This run uses the IHP SG13G2 PDK with a modified .lib file. The gates' delay, capacitance and power values were changed, so the results differ from those of the original IHP SG13G2. The other PDK files (.lef, .gds, wire RC) are unchanged.

[config.mk]
export PLATFORM = ihp-sg13g2
export DESIGN_NAME = div_result_stage
export DESIGN_NICKNAME = d
export VERILOG_FILES = /design/src/rtl/alu_div_pkg.sv /design/src/rtl/div_result_fifo.sv /design/src/rtl/div_result_stage.sv
export SDC_FILE = /design/constraint.sdc
export NUM_CORES = 1
export LEC_CHECK = 0
export BUFFER_PORTS_ARGS = -buffer_cell sg13g2_buf_2
export CAP_MARGIN = 5
export CORE_AREA = 18 18 177 180
export DETAILED_ROUTE_END_ITERATION = 8
export DIE_AREA = 0 0 195 198
export LIB_FILES = /design/modified/sg13g2_stdcell_typ_1p20V_25C.lib
export PLACE_DENSITY = 0.86
export RECOVER_POWER = 100
export SYNTH_ARGS = -nofsm -noshare
export SYNTH_HDL_FRONTEND = slang
export SYNTH_HIERARCHICAL = 1
export SYNTH_SLANG_ARGS = --single-unit
[constraint.sdc]
create_clock -name clk -period 1.1 [get_ports clk]
set_clock_uncertainty 0.1 [all_clocks]
set_input_delay 0 -clock clk [delete_from_list [all_inputs] [get_ports clk]]
set_output_delay 0 -clock clk [all_outputs]
set_load 0.05 [all_outputs]
[src/rtl/alu_div_pkg.sv]
// Shared types and sign-correction helpers for the divider result path.
package alu_div_pkg;

    localparam int WIDTH = 32;
    localparam logic [WIDTH-1:0] DIVZ_Q = '1;
    localparam int ENTRY_W = 2 * WIDTH + 1;

    typedef struct packed {
        logic [WIDTH-1:0] q;
        logic [WIDTH-1:0] r;
        logic             err;
    } divEntry_t;

    // Two's-complement negation wraps, so the most negative value maps to itself.
    function automatic logic [WIDTH-1:0] signFix(input logic [WIDTH-1:0] mag,
                                                 input logic             neg);
        logic [WIDTH-1:0] zero;
        zero = '0;
        return neg ? (zero - mag) : mag;
    endfunction

    function automatic divEntry_t buildEntry(input logic [WIDTH-1:0] rawQ,
                                             input logic [WIDTH-1:0] rawR,
                                             input logic             negQ,
                                             input logic             negR,
                                             input logic             divZero);
        divEntry_t e;
        e.q   = divZero ? DIVZ_Q : signFix(rawQ, negQ);
        e.r   = signFix(rawR, negR);
        e.err = divZero;
        return e;
    endfunction

endpackage

[src/rtl/div_result_fifo.sv]
// Two-entry valid/ready FIFO; head data reads as zero while empty.
module div_result_fifo #(
    parameter int EntryW = 65
) (
    input  logic              clk,
    input  logic              rst_n,
    input  logic              wrValid_i,
    output logic              wrReady_o,
    input  logic [EntryW-1:0] wrData_i,
    output logic              rdValid_o,
    input  logic              rdReady_i,
    output logic [EntryW-1:0] rdData_o
);

    logic [EntryW-1:0] mem_q [2];
    logic              wrPtr_q;
    logic              rdPtr_q;
    logic [1:0]        count_q;
    logic [1:0]        count_d;
    logic              push;
    logic              pop;

    // Ready depends only on stored occupancy, so a full FIFO refuses a push even while popping.
    assign wrReady_o = (count_q != 2'd2);
    assign rdValid_o = (count_q != 2'd0);
    assign push      = wrValid_i & wrReady_o;
    assign pop       = rdValid_o & rdReady_i;
    assign rdData_o  = rdValid_o ? mem_q[rdPtr_q] : '0;

    always_comb begin
        count_d = count_q;
        case ({push, pop})
            2'b10:   count_d = count_q + 2'd1;
            2'b01:   count_d = count_q - 2'd1;
            default: count_d = count_q;
        endcase
    end

    always_ff @(posedge clk or negedge rst_n) begin
        if (!rst_n) begin
            mem_q[0] <= '0;
            mem_q[1] <= '0;
            wrPtr_q  <= 1'b0;
            rdPtr_q  <= 1'b0;
            count_q  <= 2'd0;
        end else begin
            if (push) begin
                mem_q[wrPtr_q] <= wrData_i;
                wrPtr_q        <= ~wrPtr_q;
            end
            if (pop) begin
                rdPtr_q <= ~rdPtr_q;
            end
            count_q <= count_d;
        end
    end

endmodule

[src/rtl/div_result_stage.sv]
// Sign/divide-by-zero fixup ahead of a 2-entry result FIFO toward writeback.
// Defining DIV_ERR_CNT_EN adds err_count, a saturating count of popped error entries.
module div_result_stage
    import alu_div_pkg::*;
(
    input  logic             clk,
    input  logic             rst_n,
    input  logic             in_valid,
    output logic             in_ready,
    input  logic [WIDTH-1:0] raw_q,
    input  logic [WIDTH-1:0] raw_r,
    input  logic             neg_q,
    input  logic             neg_r,
    input  logic             div_zero,
    output logic             out_valid,
    input  logic             out_ready,
    output logic [WIDTH-1:0] q,
    output logic [WIDTH-1:0] r,
    output logic             err
`ifdef DIV_ERR_CNT_EN
    ,
    output logic [7:0]       err_count
`endif
);

    divEntry_t inEntry;
    divEntry_t headEntry;

    assign inEntry = buildEntry(raw_q, raw_r, neg_q, neg_r, div_zero);

    div_result_fifo #(
        .EntryW (ENTRY_W)
    ) u_fifo (
        .clk       (clk),
        .rst_n     (rst_n),
        .wrValid_i (in_valid),
        .wrReady_o (in_ready),
        .wrData_i  (inEntry),
        .rdValid_o (out_valid),
        .rdReady_i (out_ready),
        .rdData_o  (headEntry)
    );

    assign q   = headEntry.q;
    assign r   = headEntry.r;
    assign err = headEntry.err;

`ifdef DIV_ERR_CNT_EN
    logic [7:0] errCount_q;
    logic [7:0] errCount_d;

    always_comb begin
        errCount_d = errCount_q;
        if (out_valid && out_ready && headEntry.err && (errCount_q != 8'hFF)) begin
            errCount_d = errCount_q + 8'd1;
        end
    end

    always_ff @(posedge clk or negedge rst_n) begin
        if (!rst_n) begin
            errCount_q <= 8'd0;
        end else begin
            errCount_q <= errCount_d;
        end
    end

    assign err_count = errCount_q;
`endif

endmodule

[ihp-sg13g2_excerpts/config.mk]
# Some lines of ihp-sg13g2/config.mk
# A value set with ?= is a default, which the design's own settings replace.
export DONT_USE_CELLS += \
sg13g2_lgcp_1 \
sg13g2_sighold \
sg13g2_slgcp_1 \
sg13g2_dfrbp_2
export CORE_MARGIN ?= 17.5
export PLACE_DENSITY ?= 0.65
export MIN_ROUTING_LAYER    ?= Metal2
export MAX_ROUTING_LAYER    ?= Metal5
[ihp-sg13g2_excerpts/tech.lef]
# Some lines of ihp-sg13g2/lef/sg13g2_tech.lef
LAYER Metal1
  TYPE ROUTING ;
  DIRECTION HORIZONTAL ;
  PITCH 0.42 ;
  WIDTH 0.16 ;
END Metal1
LAYER Metal2
  TYPE ROUTING ;
  DIRECTION VERTICAL ;
  PITCH 0.48 ;
  WIDTH 0.20 ;
END Metal2
LAYER Metal3
  TYPE ROUTING ;
  DIRECTION HORIZONTAL ;
  PITCH 0.42 ;
  WIDTH 0.20 ;
END Metal3
LAYER Metal4
  TYPE ROUTING ;
  DIRECTION VERTICAL ;
  PITCH 0.48 ;
  WIDTH 0.20 ;
END Metal4
LAYER Metal5
  TYPE ROUTING ;
  DIRECTION HORIZONTAL ;
  PITCH 0.42 ;
  WIDTH 0.20 ;
END Metal5
# Some lines of ihp-sg13g2/lef/sg13g2_stdcell.lef
SITE CoreSite
  CLASS CORE ;
  SIZE 0.48 BY 3.78 ;
END CoreSite
[ihp-sg13g2_excerpts/setRC.tcl]
# Some lines of ihp-sg13g2/setRC.tcl
# kohm/um and pF/um, for estimates until the routed wires are extracted.
set_layer_rc -layer Metal2 -resistance 2.53519E-03 -capacitance 1.69121E-04
set_layer_rc -layer Metal3 -resistance 1.54329E-03 -capacitance 1.82832E-04
set_layer_rc -layer Metal4 -resistance 6.31424E-04 -capacitance 1.66454E-04
set_layer_rc -layer Metal5 -resistance 6.84051E-04 -capacitance 8.57431E-05
set_wire_rc -signal -resistance 2.07259E-03 -capacitance 1.73072E-04
set_wire_rc -clock -resistance 2.48603E-03 -capacitance 1.44812E-04
[ihp-sg13g2_excerpts/modified/cells.lib]
/* modified .lib (not the original values) */
/* Excerpt of the modified library that the flow read. It holds, for a selection of cell families,
   the type with the most instances after synthesis of the first run. Some cells of the worst setup
   path after layout of the first run are included. Delay tables are given for some arcs of that
   path, cut to the rows and columns near its slews and loads. The other tables are samples, cut to
   their first index points. Other cells, attributes and tables are omitted. */
/* /design/modified/sg13g2_stdcell_typ_1p20V_25C.lib (modified) */
library (sg13g2_stdcell_typ_1p20V_25C) {
  delay_model : table_lookup;
  capacitive_load_unit (1,pf);
  leakage_power_unit : "1pW";
  time_unit : "1ns";
  voltage_unit : "1V";
  nom_voltage : 1.2;
  power_lut_template (POWER_7x7ds1) {
    variable_1 : input_transition_time;
    variable_2 : total_output_net_capacitance;
  }
  lu_table_template (TIMING_DELAY_7x7ds1) {
    variable_1 : input_net_transition;
    variable_2 : total_output_net_capacitance;
  }
  power_lut_template (passive_POWER_7x1ds1) {
    variable_1 : input_transition_time;
  }
  cell (sg13g2_a21oi_1) {
    area : 9.072;
    cell_leakage_power : 84.713;
    pin (Y) {
      direction : "output";
      function : "!((A1*A2)+B1)";
      timing () {
        related_pin : "A1";
        timing_sense : negative_unate;
        timing_type : combinational;
        cell_rise (TIMING_DELAY_7x7ds1) {
          index_1 ("0.0186, 0.0966, 0.174");
          index_2 ("0.001, 0.0234, 0.039");
          values ( \
            "0.0318989, 0.121518, 0.18274", \
            "0.0494005, 0.14359, 0.205101", \
            "0.0589809, 0.162147, 0.224441" \
          );
        }
      }
    }
    pin (A1) {
      direction : "input";
      capacitance : 0.00298378;
      rise_capacitance : 0.00295606;
      fall_capacitance : 0.0030115;
    }
    pin (A2) {
      direction : "input";
      capacitance : 0.003019;
      rise_capacitance : 0.00306486;
      fall_capacitance : 0.00297313;
    }
    pin (B1) {
      direction : "input";
      capacitance : 0.00284951;
      rise_capacitance : 0.00291931;
      fall_capacitance : 0.00277971;
    }
  }
  cell (sg13g2_and3_1) {
    area : 12.7008;
    cell_leakage_power : 89.4638;
    pin (X) {
      direction : "output";
      function : "(A*B*C)";
      timing () {
        related_pin : "A";
        timing_sense : positive_unate;
        timing_type : combinational;
        cell_rise (TIMING_DELAY_7x7ds1) {
          index_1 ("0.0186, 0.0966");
          index_2 ("0.001, 0.0234");
          values ( \
            "0.0791124, 0.145647", \
            "0.107096, 0.17408" \
          );
        }
      }
    }
    pin (A) {
      direction : "input";
      capacitance : 0.00271322;
      rise_capacitance : 0.0027056;
      fall_capacitance : 0.00272083;
    }
    pin (B) {
      direction : "input";
      capacitance : 0.00269042;
      rise_capacitance : 0.00273549;
      fall_capacitance : 0.00264535;
    }
    pin (C) {
      direction : "input";
      capacitance : 0.00269905;
      rise_capacitance : 0.00275697;
      fall_capacitance : 0.00264113;
    }
  }
  cell (sg13g2_buf_1) {
    area : 7.2576;
    cell_leakage_power : 90.4599;
    pin (X) {
      direction : "output";
      function : "A";
    }
    pin (A) {
      direction : "input";
      capacitance : 0.00219549;
      rise_capacitance : 0.00222395;
      fall_capacitance : 0.00216703;
    }
  }
  cell (sg13g2_buf_2) {
    area : 9.072;
    pin (X) {
      direction : "output";
      function : "A";
      timing () {
        related_pin : "A";
        timing_sense : positive_unate;
        timing_type : combinational;
        cell_rise (TIMING_DELAY_7x7ds1) {
          index_1 ("0.0186, 0.0966");
          index_2 ("0.001, 0.0468");
          values ( \
            "0.0527042, 0.11863", \
            "0.0878979, 0.15484" \
          );
        }
      }
    }
    pin (A) {
      direction : "input";
      capacitance : 0.00254068;
      rise_capacitance : 0.00258311;
      fall_capacitance : 0.00249825;
    }
  }
  cell (sg13g2_buf_4) {
    area : 14.5152;
    pin (X) {
      direction : "output";
      function : "A";
      timing () {
        related_pin : "A";
        timing_sense : positive_unate;
        timing_type : combinational;
        cell_rise (TIMING_DELAY_7x7ds1) {
          index_1 ("0.0186, 0.0966");
          index_2 ("0.001, 0.0936");
          values ( \
            "0.0666109, 0.137684", \
            "0.105808, 0.177993" \
          );
        }
      }
    }
    pin (A) {
      direction : "input";
      capacitance : 0.00359109;
      rise_capacitance : 0.00374342;
      fall_capacitance : 0.00343876;
    }
  }
  cell (sg13g2_buf_8) {
    area : 23.5872;
    pin (X) {
      direction : "output";
      function : "A";
      timing () {
        related_pin : "A";
        timing_sense : positive_unate;
        timing_type : combinational;
        cell_rise (TIMING_DELAY_7x7ds1) {
          index_1 ("0.0186, 0.0966, 0.174");
          index_2 ("0.001, 0.1872");
          values ( \
            "0.0525182, 0.120988", \
            "0.0880578, 0.157633", \
            "0.111179, 0.182601" \
          );
        }
      }
    }
    pin (A) {
      direction : "input";
      capacitance : 0.00830881;
      rise_capacitance : 0.00844758;
      fall_capacitance : 0.00817004;
    }
  }
  cell (sg13g2_dfrbpq_1) {
    area : 48.9888;
    cell_leakage_power : 280.784;
    pin (Q) {
      direction : "output";
      function : "IQ";
      timing () {
        related_pin : "CLK";
        timing_sense : non_unate;
        timing_type : rising_edge;
        cell_rise (TIMING_DELAY_7x7ds1) {
          index_1 ("0.0186, 0.0966");
          index_2 ("0.001, 0.0234");
          values ( \
            "0.123486, 0.175029", \
            "0.153168, 0.205165" \
          );
        }
      }
    }
    pin (CLK) {
      direction : "input";
      capacitance : 0.0034898;
      rise_capacitance : 0.00374138;
      fall_capacitance : 0.00319628;
      internal_power () {
        rise_power (passive_POWER_7x1ds1) {
          index_1 ("0.0186, 0.0966, 0.174");
          values ( \
            "0.0086165, 0.00831519, 0.00833578" \
          );
        }
      }
    }
    pin (D) {
      direction : "input";
      capacitance : 0.00178872;
      rise_capacitance : 0.00177601;
      fall_capacitance : 0.00180145;
    }
    pin (RESET_B) {
      direction : "input";
      capacitance : 0.00640919;
      rise_capacitance : 0.0064217;
      fall_capacitance : 0.00639876;
    }
    ff (IQ,IQN) {
      clear : "RESET_B'";
      clocked_on : "CLK";
      next_state : "D";
    }
  }
  cell (sg13g2_dlygate4sd3_1) {
    area : 16.3296;
    pin (X) {
      direction : "output";
      function : "A";
      timing () {
        related_pin : "A";
        timing_sense : positive_unate;
        timing_type : combinational;
        cell_rise (TIMING_DELAY_7x7ds1) {
          index_1 ("0.0186, 0.0966");
          index_2 ("0.001, 0.0234, 0.039");
          values ( \
            "0.324348, 0.397578, 0.43973", \
            "0.362529, 0.435794, 0.477871" \
          );
        }
      }
    }
    pin (A) {
      direction : "input";
      capacitance : 0.0014567;
      rise_capacitance : 0.00143867;
      fall_capacitance : 0.00147474;
    }
  }
  cell (sg13g2_inv_1) {
    area : 5.4432;
    cell_leakage_power : 34.6518;
    pin (Y) {
      direction : "output";
      function : "!(A)";
      timing () {
        related_pin : "A";
        timing_sense : negative_unate;
        timing_type : combinational;
        cell_rise (TIMING_DELAY_7x7ds1) {
          index_1 ("0.0186, 0.0966, 0.174");
          index_2 ("0.001, 0.0234, 0.039");
          values ( \
            "0.0203591, 0.0840479, 0.126856", \
            "0.0394351, 0.126105, 0.170619", \
            "0.0489647, 0.15942, 0.209125" \
          );
        }
      }
    }
    pin (A) {
      direction : "input";
      capacitance : 0.00364166;
      rise_capacitance : 0.00370738;
      fall_capacitance : 0.00357595;
    }
  }
  cell (sg13g2_mux2_1) {
    area : 18.144;
    cell_leakage_power : 165.047;
    pin (X) {
      direction : "output";
      function : "(!S*A0)+(S*A1)";
      timing () {
        related_pin : "A1";
        timing_sense : positive_unate;
        timing_type : combinational;
        cell_fall (TIMING_DELAY_7x7ds1) {
          index_1 ("0.0186, 0.0966, 0.174");
          index_2 ("0.001, 0.0234");
          values ( \
            "0.0843843, 0.149438", \
            "0.111947, 0.17786", \
            "0.132848, 0.20061" \
          );
        }
      }
      internal_power () {
        related_pin : "S";
        rise_power (POWER_7x7ds1) {
          index_1 ("0.0186, 0.0966");
          index_2 ("0.001, 0.0234");
          values ( \
            "0.0129798, 0.013524", \
            "0.0128492, 0.0133658" \
          );
        }
      }
    }
    pin (A0) {
      direction : "input";
      capacitance : 0.00336447;
      rise_capacitance : 0.00341584;
      fall_capacitance : 0.00331308;
    }
    pin (A1) {
      direction : "input";
      capacitance : 0.00349038;
      rise_capacitance : 0.00354155;
      fall_capacitance : 0.00343921;
    }
    pin (S) {
      direction : "input";
      capacitance : 0.00611088;
      rise_capacitance : 0.00616687;
      fall_capacitance : 0.00605488;
    }
  }
  cell (sg13g2_nand2_1) {
    area : 7.2576;
    cell_leakage_power : 59.3093;
    pin (Y) {
      direction : "output";
      function : "!(A*B)";
      timing () {
        related_pin : "B";
        timing_sense : negative_unate;
        timing_type : combinational;
        cell_fall (TIMING_DELAY_7x7ds1) {
          index_1 ("0.0186, 0.0966");
          index_2 ("0.001, 0.0234, 0.039");
          values ( \
            "0.0206859, 0.0756233, 0.113197", \
            "0.0352197, 0.0973854, 0.135422" \
          );
        }
      }
      internal_power () {
        related_pin : "B";
        rise_power (POWER_7x7ds1) {
          index_1 ("0.0186, 0.0966");
          index_2 ("0.001, 0.0234");
          values ( \
            "0.0015537, 0.00167122", \
            "0.00143219, 0.00156279" \
          );
        }
      }
    }
    pin (A) {
      direction : "input";
      capacitance : 0.00366513;
      rise_capacitance : 0.0037181;
      fall_capacitance : 0.00361216;
    }
    pin (B) {
      direction : "input";
      capacitance : 0.00378221;
      rise_capacitance : 0.00393196;
      fall_capacitance : 0.00363245;
    }
  }
  cell (sg13g2_nor2_1) {
    area : 7.2576;
    cell_leakage_power : 31.5109;
    pin (Y) {
      direction : "output";
      function : "!(A+B)";
      timing () {
        related_pin : "A";
        timing_sense : negative_unate;
        timing_type : combinational;
        cell_rise (TIMING_DELAY_7x7ds1) {
          index_1 ("0.0186, 0.0966");
          index_2 ("0.001, 0.0234");
          values ( \
            "0.0230713, 0.0951044", \
            "0.0360858, 0.112222" \
          );
        }
      }
    }
    pin (A) {
      direction : "input";
      capacitance : 0.00407451;
      rise_capacitance : 0.00403632;
      fall_capacitance : 0.0041127;
    }
    pin (B) {
      direction : "input";
      capacitance : 0.00391154;
      rise_capacitance : 0.00401031;
      fall_capacitance : 0.00381276;
    }
  }
  cell (sg13g2_o21ai_1) {
    area : 9.072;
    cell_leakage_power : 106.378;
    pin (Y) {
      direction : "output";
      function : "!((A1+A2)*B1)";
      timing () {
        related_pin : "A1";
        timing_sense : negative_unate;
        timing_type : combinational;
        cell_rise (TIMING_DELAY_7x7ds1) {
          index_1 ("0.0186, 0.0966, 0.174");
          index_2 ("0.001, 0.0234");
          values ( \
            "0.0380997, 0.127467", \
            "0.0543485, 0.145938", \
            "0.0649139, 0.161746" \
          );
        }
      }
    }
    pin (A1) {
      direction : "input";
      capacitance : 0.00350641;
      rise_capacitance : 0.00360275;
      fall_capacitance : 0.00341008;
    }
    pin (A2) {
      direction : "input";
      capacitance : 0.00347422;
      rise_capacitance : 0.00366864;
      fall_capacitance : 0.00327981;
    }
    pin (B1) {
      direction : "input";
      capacitance : 0.00333802;
      rise_capacitance : 0.0034316;
      fall_capacitance : 0.00324443;
    }
  }
  cell (sg13g2_or2_1) {
    area : 9.072;
    cell_leakage_power : 66.6391;
    pin (X) {
      direction : "output";
      function : "(A+B)";
      timing () {
        related_pin : "A";
        timing_sense : positive_unate;
        timing_type : combinational;
        cell_rise (TIMING_DELAY_7x7ds1) {
          index_1 ("0.0186, 0.0966");
          index_2 ("0.001, 0.0234");
          values ( \
            "0.035511, 0.0770748", \
            "0.0589242, 0.100818" \
          );
        }
      }
    }
    pin (A) {
      direction : "input";
      capacitance : 0.00234531;
      rise_capacitance : 0.00233634;
      fall_capacitance : 0.00235428;
    }
    pin (B) {
      direction : "input";
      capacitance : 0.00218226;
      rise_capacitance : 0.00223151;
      fall_capacitance : 0.00213301;
    }
  }
  cell (sg13g2_xnor2_1) {
    area : 14.5152;
    cell_leakage_power : 107.122;
    pin (Y) {
      direction : "output";
      function : "!(A^B)";
    }
    pin (A) {
      direction : "input";
      capacitance : 0.00674615;
      rise_capacitance : 0.00678598;
      fall_capacitance : 0.00670632;
    }
    pin (B) {
      direction : "input";
      capacitance : 0.00610597;
      rise_capacitance : 0.00613153;
      fall_capacitance : 0.00608041;
    }
  }
  cell (sg13g2_xor2_1) {
    area : 14.5152;
    pin (X) {
      direction : "output";
      function : "(A^B)";
      timing () {
        related_pin : "B";
        timing_sense : non_unate;
        timing_type : combinational;
        cell_rise (TIMING_DELAY_7x7ds1) {
          index_1 ("0.0186, 0.0966");
          index_2 ("0.001, 0.0234, 0.039");
          values ( \
            "0.0261998, 0.0952208, 0.142115", \
            "0.0398883, 0.111955, 0.159081" \
          );
        }
      }
    }
    pin (A) {
      direction : "input";
      capacitance : 0.00689432;
      rise_capacitance : 0.00697638;
      fall_capacitance : 0.00681226;
    }
    pin (B) {
      direction : "input";
      capacitance : 0.00616273;
      rise_capacitance : 0.00626012;
      fall_capacitance : 0.00606534;
    }
  }
}
(results with the modified .lib)
Use of the excerpt's cells after synthesis of the first run
- cells by type (cell type ; count ; area (um^2)):
    dfrbpq_1 ; 134 ; 6564.5
    mux2_1 ; 130 ; 2358.7
    nand2_1 ; 107 ; 776.6
    a21oi_1 ; 74 ; 671.3
    o21ai_1 ; 43 ; 390.1
    xnor2_1 ; 34 ; 493.5
    buf_1 ; 27 ; 196.0
    xor2_1 ; 21 ; 304.8
    or2_1 ; 13 ; 117.9
    buf_2 ; 12 ; 108.9
    nor2_1 ; 12 ; 87.1
    inv_1 ; 9 ; 49.0
    buf_8 ; 8 ; 188.7
    and3_1 ; 8 ; 101.6
    buf_4 ; 2 ; 29.0
    other types (17) ; 137 ; 1620.3
    total ; 771 ; 14058.0

Worst setup path after layout of the first run, arc by arc
With extracted wires. A load is pins plus wire; the timer also models wire resistance, so a delay can differ from the table's value at that load.
- path kind: input port to flip-flop
- input arrival: 0.0000 ns
- arcs (cell type ; pins ; edges ; wire delay to the input (ns) ; input slew (ns) ; load capacitance (pF) ; cell delay (ns) ; output arrival (ns)):
    dlygate4sd3_1 ; A to X ; rise to rise ; 0.0002 ; 0.0004 ; 0.0175 ; 0.3693 ; 0.3695
    buf_8 ; A to X ; rise to rise ; 0.0004 ; 0.0842 ; 0.0435 ; 0.0979 ; 0.4678
    buf_2 ; A to X ; rise to rise ; 0.0001 ; 0.0340 ; 0.0190 ; 0.0855 ; 0.5534
    buf_4 ; A to X ; rise to rise ; 0.0002 ; 0.0460 ; 0.0316 ; 0.1038 ; 0.6573
    nand2_1 ; B to Y ; rise to fall ; 0.0004 ; 0.0445 ; 0.0103 ; 0.0492 ; 0.7069
    xor2_1 ; B to X ; fall to rise ; 0.0002 ; 0.0430 ; 0.0058 ; 0.0454 ; 0.7524
    dlygate4sd3_1 ; A to X ; rise to rise ; 0.0000 ; 0.0390 ; 0.0113 ; 0.3680 ; 1.1205
    nand2_2 ; B to Y ; rise to fall ; 0.0002 ; 0.0609 ; 0.0195 ; 0.0527 ; 1.1733
    mux2_1 ; A1 to X ; fall to fall ; 0.0003 ; 0.0416 ; 0.0113 ; 0.1224 ; 1.2961
- data arrival time: 1.2964 ns
- data required time: 1.2428 ns
- path slack: -0.0535 ns

(results with the modified .lib)
==> results of run 1 <==
-- power by group through the flow --
| stage | Clock [mW] | Sequential [mW] | Combinational, mW |
|---|---|---|---|
| after global routing | 6.58 | 8.87 | 13.6 |
| after floorplan | 0 | 8.24 | 7.51 |
| after CTS | 6.24 | 8.55 | 11.1 |
| final | 6.35 | 8.73 | 13.1 |
| after detailed placement | 0 | 8.53 | 9.63 |
| after global placement | 0 | 8.49 | 9.44 |
-- cell usage in the layout (no fill, tap or decap), types with 3 or more instances in the layout --
master / instances
dfrbpq_1: 131
mux2_1: 130
buf_8: 111
nand2_1: 104
buf_2: 91
dlygate4sd3_1: 86
nand2b_1: 67
buf_1: 64
o21ai_1: 43
a21oi_2: 39
a21oi_1: 35
xnor2_1: 34
buf_4: 25
xor2_1: 21
buf_16: 16
or2_1: 13
nor3_1: 11
nor2_1: 11
nand3_1: 11
nand4_1: 8
and3_1: 8
or4_1: 7
or3_1: 7
nor4_1: 7
inv_1: 7
nor4_2: 3
nand2_2: 3
dfrbpq_2: 3
-- registers in the layout, indices dropped and copies added, names as in the netlist --
signal / cells
u_fifo/rdPtr_q: 1
u_fifo/mem_q: 130
u_fifo/count_q: 2
u_fifo/wrPtr_q: 1
-- final cells by class --
class                           instances  area [sq um]
Sequential cell                       134          6570
Fill cell                             802          5233
Clock buffer                           55          1591
Inverter                               10         63.50
Multi-Input combinational cell        572          6866
Timing Repair Buffer                  339          4824
-- worst max-delay path, cell delays in order --
cell and delay (ns):
dlygate4sd3_1 0.37, buf_8 0.10, buf_2 0.09, buf_4 0.10, nand2_1 0.05, xor2_1 0.05, dlygate4sd3_1 0.37, nand2_2 0.05
mux2_1 0.12
-- worst max path at each step --
stage                      start           endpoint  slack [ns]  cells after the start
6_report                   neg_q   u_fifo/mem_q[99]       -0.05                      9
4_1_cts           u_fifo/rdPtr_q              q[19]      -0.004                      6
3_5_place_dp            raw_q[8]  u_fifo/mem_q[115]        0.02                      8
2_1_floorplan  u_fifo/count_q[0]   u_fifo/mem_q[63]        0.12                      8
3_3_place_gp            raw_q[8]   u_fifo/mem_q[55]        0.04                      8
5_1_grt                 raw_q[8]   u_fifo/mem_q[50]       -0.06                     10
-- logic make-up (layout without fill, tap and decap cells) --
| logic type | Yosys count | count (layout) |
|---|---|---|
| XOR/XNOR | 55 | 55 |
| buffers and inverters | 65 | 404 |
| AO/OA/AOI/OAI | 120 | 120 |
| flip-flops | 134 | 134 |
| multiplexers | 130 | 130 |
| AND/OR/NAND/NOR | 267 | 267 |
-- Yosys cell counts --
cell,count
inv_4,1
inv_1,9
nor3_1,10
nor2b_2,1
and2_1,1
nand2_1,107
nand2b_1,67
mux2_1,130
o21ai_1,43
xor2_1,21
nand4_1,8
buf_2,12
or3_1,7
buf_4,2
buf_8,8
buf_1,27
xnor2_1,34
nand3_1,11
a21oi_1,74
a221oi_1,2
nand3b_1,2
nor3_2,2
nor2b_1,1
or2_1,13
nor4_1,8
and3_1,8
dfrbpq_1,134
buf_16,6
nor4_2,2
nor2_1,12
a21o_1,1
or4_1,7
-- routing by layer --
metal | up-vias | track usage | share of wire
Metal2 | 3701 | 0.3281 | 0.54
Metal3 | 510 | 0.1542 | 0.36
Metal4 | 5 | 0.01657 | 0.10
Metal1 | 3430 | - | -
Metal5 | - | 0 | 0.0011
-- metrics by stage --
stage	setup TNS (ns)	utilization
global placement	0	0.6202
global route	-0.8910	0.7919
finish	-0.5637	0.7919
floorplan	0	-
detailed placement	0	0.6202
CTS	-0.004488	0.7618
-- timing repair --
action	in CTS	in global routing
hold endpoints to repair	159	16
endpoints found under the setup margin	59	114
cloned	0	0
pin swaps	0	4
resized for setup	104	116
hold buffers	83	6
setup buffers	0	2
==> impl_metrics.tcl, run 1 <==
set metrics [dict create \
    p_switching_mw 9.623 \
    place.gp.congestion 0.5411 \
    layout_min_cycle_time_ns 1.154 \
    synth_compound_area_frac 0.07847 \
    grt.overflow.total 0 \
    grt_antenna_before_repair 0 \
    max_freq_mhz 866.9 \
    drt_iter0_drc 705 \
    holdWs_ns 0.06062 \
    worst-setup-path-type "in2reg" \
    syn_inst 771 \
    via_per_inst 6.888 \
    hold_depth 7 \
    clock_path_buffers 3 \
    synthDistinctLibCells 32 \
    synth_top_area_frac 0.4670 \
    dr_total_vias 7646 \
    reg2reg_slack_ns 0.01 \
    rows 42 \
    violations "fanout limit, setup timing" \
    static-leakage-power_nw 428.2 \
    slew_violations 0 \
    synth_xor_area_frac 0.05679 \
    h-tree-depth 5 \
    clkSlewWorstSetupHoldPaths_ns 0.03 \
    place_ws_ns 0.01798 \
    grt_pass1_wl_um 52650 \
    fanout_violations 1 \
    die_y_um 198 \
    dr_wl_metal4_um 4020 \
    drc 0 \
    clockPowerShare 0.226 \
    nets 1177 \
    ant_nets 0 \
    die_area_sq_um 38610 \
    min_to "u_fifo/mem_q[105]" \
    drive_above_1_share 0.2667 \
    routedWlPerCell_um 35.37 \
    drt-total-wl_um 39260 \
    syn_avg_cell_area_sq_um 18.23 \
    num_io_pins 138 \
    synth_area_sq_um 14060 \
    power_density_nw_per_um2 1412 \
    layout_setup_ws_ns -0.05352 \
    r2r_start "u_fifo/count_q[1]" \
    cts_made_buffers 49 \
    rsz0062_at_grt "true" \
    min-delay-start "raw_q[3]" \
    cts-root-buf "buf_8" \
    total_power_mw 28.13 \
    synthTopCellsByArea "dfrbpq_1, mux2_1, nand2_1, a21oi_1, nand2b_1" \
    grt_pass1_vias 7028 \
    critical_path_required_ns 1.24 \
    instances_no_fill 1110 \
    clock_latency_ns 0.34 \
    drt-pass1-iter-count 4 \
    track_usage 0.1186 \
    grt_max_degree 17 \
    synth_mux_area_frac 0.1678 \
    cts_sinks 134 \
    end_kind "flop" \
    yosysSeqAreaShare 0.4670 \
    p_comb_frac 0.464 \
    yosys.area_share.simple 0.1692 \
    worst_slew_margin_rel 0.8922 \
    cts_tree "built" \
    worst_pin_slew_ns 0.2702 \
    initial_core_util 0.5590 \
    dp_hpwl_um 21280 \
    period_share 1.049 \
    ir_worst_vdd_uv 21510 \
    synth_comb_area_leader "simple AND/OR/NAND/NOR gates" \
    wl_metal3_um 13990 \
    num_antenna_cells 0 \
    fp.dieW_um 195 \
    cap_violations 0 \
    yosysTopAreaCell "dfrbpq_1" \
    switching_share 0.3421 \
    syn2layout_area_growth_pct 41.66 \
    design_area_sq_um 19910 \
    status "finished with violations" \
    coreArea_sq_um 25150 \
    metal2_length_um 21210 \
    io_buffers 137 \
    yosys_warnings 4 \
    dp.cells 966 \
    p_int_mw 18.50 \
    arrival_ns 1.30 \
    taps 0 \
    worstReg2RegEnd "u_fifo/mem_q[3]" \
    min_path_type "in2reg" \
    syn_nets 842 \
    placed_area_sq_um 15600 \
    start_kind "input pin" \
    setup_viol 31 \
    seqPwrFrac 0.310 \
    hold_viol 0 \
    synth-seq-cells 134 \
    reg2reg_depth 6 \
    path_max_fanout 7 \
]
No activity file was read; power rests on OpenSTA's default activity.
==> run 2, diff against run 1 <==
- ABC_AREA: unset -> 1
- CORE_AREA: 18 18 177 180 -> 18 18 180 183
- DIE_AREA: 0 0 195 198 -> 0 0 198 201
- PLACE_DENSITY: 0.86 -> 0.87
(results with the modified .lib)
==> run 2 against run 1 <==
Net effect: the run ends with hold timing, fanout limit, setup timing unresolved; fmax fell by 2.4%; largest power group unchanged; sequential power rose by 0.7%; die area rose by 3.1%; synthesized area rose by 6.6%; power rose by 14%; critical endpoint is now u_fifo/mem_q[117]; largest cell class unchanged; global-route usage rose by 3.4 points; clock-buffer cell count did not move.
==> impl_metrics.tcl, run 2 <==
set metrics [dict create \
    status "finished with violations" \
    violations "hold timing, fanout limit, setup timing" \
    largest_reg_flops 130 \
    fp.dieW_um 198 \
    num_antenna_cells 0 \
    grt_use_metal2 0.4263 \
    drt-total-wl_um 48810 \
    syn_avg_cell_area_sq_um 13.70 \
    seq_area_sq_um 6568 \
    syn_inst 1094 \
    dr_total_vias 10800 \
    slew_violations 0 \
    initial_core_util 0.5701 \
    p_comb_frac 0.529 \
    taps 0 \
    synthTopCellsByArea "dfrbpq_1, nand2_1, nand4_1, o21ai_1, a21oi_1" \
    static-leakage-power_nw 378.1 \
    synthFlopType "dfrbpq_1" \
    crit_path_frequent_cell "nand4_1" \
    cts_sinks 134 \
    dp_hpwl_um 26530 \
    min_path_type "in2reg" \
    synth-seq-cells 134 \
    worst_pin_slew_ns 0.2646 \
    drt-pass1-iter-count 8 \
    arrival_ns 1.33 \
    routedWlPerCell_um 31.39 \
    ir_worst_vdd_uv 25860 \
    io_buffers 137 \
    syn2layout_area_growth_pct 50.20 \
    via_per_inst 6.947 \
    metal2_length_um 24300 \
    global_route.usage.metal3 0.1879 \
    synth_area_sq_um 14990 \
    tns_ns -1.169 \
    synthDistinctLibCells 24 \
    crit_path_top_delay_cell "dlygate4sd3_1" \
    drt_iter0_drc 1137 \
    synth_top_area_frac 0.4380 \
    cts-root-buf "buf_8" \
    track_usage 0.1528 \
    top_regs "u_fifo/mem_q: 130 flops, u_fifo/count_q: 2 flops" \
    grt_pass1_wl_um 69720 \
    num_io_pins 138 \
    reg2reg_depth 6 \
    setup_viol 46 \
    syn_nets 1165 \
    seqPwrFrac 0.273 \
    start_kind "input pin" \
    layout_min_cycle_time_ns 1.182 \
    yosysTopAreaCell "dfrbpq_1" \
    layout_setup_ws_ns -0.08187 \
    ys_top_cells_by_count "nand2_1, nand4_1, dfrbpq_1" \
    cts_tree "built" \
    cap_violations 0 \
    rsz0062_at_grt "true" \
    clkSlewWorstSetupHoldPaths_ns 0.03 \
    worst_slew_margin_rel 0.8945 \
    max_freq_mhz 846.1 \
    coreArea_sq_um 26290 \
    fanout_violations 1 \
    end_kind "flop" \
    clockPowerShare 0.198 \
    use_metal4 0.03084 \
    h-tree-depth 5 \
    p_int_mw 19.16 \
    cts_made_buffers 49 \
    yosys_warnings 4 \
    die_y_um 201 \
    hold_depth 10 \
    rows 43 \
    ant_nets 0 \
    total_power_mw 32.20 \
    multi_input_area_sq_um 7073 \
    grt.overflow.total 0 \
    hold_viol 1 \
    switching_share 0.4051 \
    die_area_sq_um 39800 \
    grt_antenna_before_repair 0 \
    drive_above_1_share 0.2116 \
    final_cell_mix "nand2_1, buf_1, nand4_1" \
    clock_latency_ns 0.34 \
    yosysMostFrequentCell "nand2_1" \
    final_common_cell "nand2_1" \
    worst-setup-path-type "in2reg" \
    yosysSeqAreaShare 0.4380 \
    place_ws_ns -0.08877 \
    place.gp.congestion 0.5298 \
    nFillCells 805 \
    drc 0 \
    wl_metal3_um 17330 \
    p_switching_mw 13.05 \
    largest-register "u_fifo/mem_q" \
    holdWs_ns -0.003150 \
    grt_max_degree 17 \
    dr_wl_metal4_um 7100 \
    clock_path_buffers 3 \
    power_density_nw_per_um2 1430 \
    grt_pass1_vias 9506 \
    critical_path_required_ns 1.25 \
    path_max_fanout 3 \
    period_share 1.074 \
    gr-max-usage-layer "Metal2" \
    path_cells "buf_2 -> inv_1 -> nand3_1 -> nor3_1 -> nand4_1 -> nor3_2 -> nand4_1 -> buf_8 -> nand2_1 -> o21ai_1 -> nand2b_1 -> dlygate4sd3_1 -> nand3_1 -> nand4_1 -> nand2_1" \
    nets 1622 \
    slowest_delay_ns 0.35 \
]
[run 2: cell count changes in the layout (fill, tap and decap cells not counted), moves of 13 or more]
cell	delta
a21oi_2	+13
buf_1	+109
dlygate4sd3_1	+24
inv_1	+100
mux2_1	-130
nand2_1	+194
nand2b_1	-58
nand3_1	+21
nand4_1	+129
o21ai_1	+59
xor2_1	-17
[run 2: final timing paths]
check	start	to	slack, ns
setup / recovery	raw_q[2]	u_fifo/mem_q[117]	-0.08
hold / removal	raw_r[8]	u_fifo/mem_q[82]	-0.003
setup reg to reg	u_fifo/wrPtr_q	u_fifo/mem_q[111]	0.02
hold reg to reg	u_fifo/mem_q[106]	u_fifo/mem_q[106]	0.11
max in group asynchronous	rst_n	u_fifo/mem_q[121]	0.01
min in group asynchronous	rst_n	u_fifo/mem_q[5]	0.38
[run 2: per-stage QoR]
stage            util  cells  cell area (sq um)  hold slack (ns)
2_1_floorplan       -   1094              14990         -0.02766
3_3_place_gp   0.6500   1360              17090          0.03906
3_5_place_dp   0.6505   1362              17100          0.04395
4_1_cts        0.8327   1540              21890          -0.2158
5_1_grt        0.8563   1555              22510         0.004505
6_report       0.8563   1555              22510        -0.003150
[run 2: per-layer routing]
layer	up-vias	part of all wire
Metal2	5012	0.50
Metal3	1046	0.36
Metal5	-	0.0017
Metal1	4720	-
Metal4	25	0.15
[run 2: worst max-delay path, delay by kind of cell]
kind | cells | cell delay (ns)
AOI/OAI and AO/OA | 1 | 0.04
buffers and inverters | 4 | 0.57
and+or+nand+nor | 10 | 0.74
[run 2: cell type report]
cell class / instances / share of cell area
multi-input cells: 757 / 0.3142
inverters: 110 / 0.02700
clock buffers: 55 / 0.07068
repair buffers: 499 / 0.2964
flip-flops and latches: 134 / 0.2917
[run 2: power by group through the flow]
stage                     Sequential (mW)  Clock (mW)  Combinational [mW]
after global placement               8.59           0                11.0
after CTS                            8.68        6.29                14.9
after floorplan                      8.41           0                8.13
after detailed placement             8.67           0                11.3
after global routing                 8.91        6.60                17.9
final                                8.79        6.37                17.0
[run 2: repair_timing]
item / in CTS / in global routing
pin swaps: 2 / 15
resized for setup: 199 / 96
hold endpoints to repair: 143 / 16
setup buffers: 5 / 17
hold buffers: 118 / 11
endpoints found under the setup margin: 66 / 142
[run 2: cell families after synthesis]
group                  count (synthesis)  synth area share
AO/OA/AOI/OAI                        191            0.1156
XOR/XNOR                              32           0.03099
buffers and inverters                203            0.1086
flip-flops                           134            0.4380
AND/OR/NAND/NOR                      534            0.3069
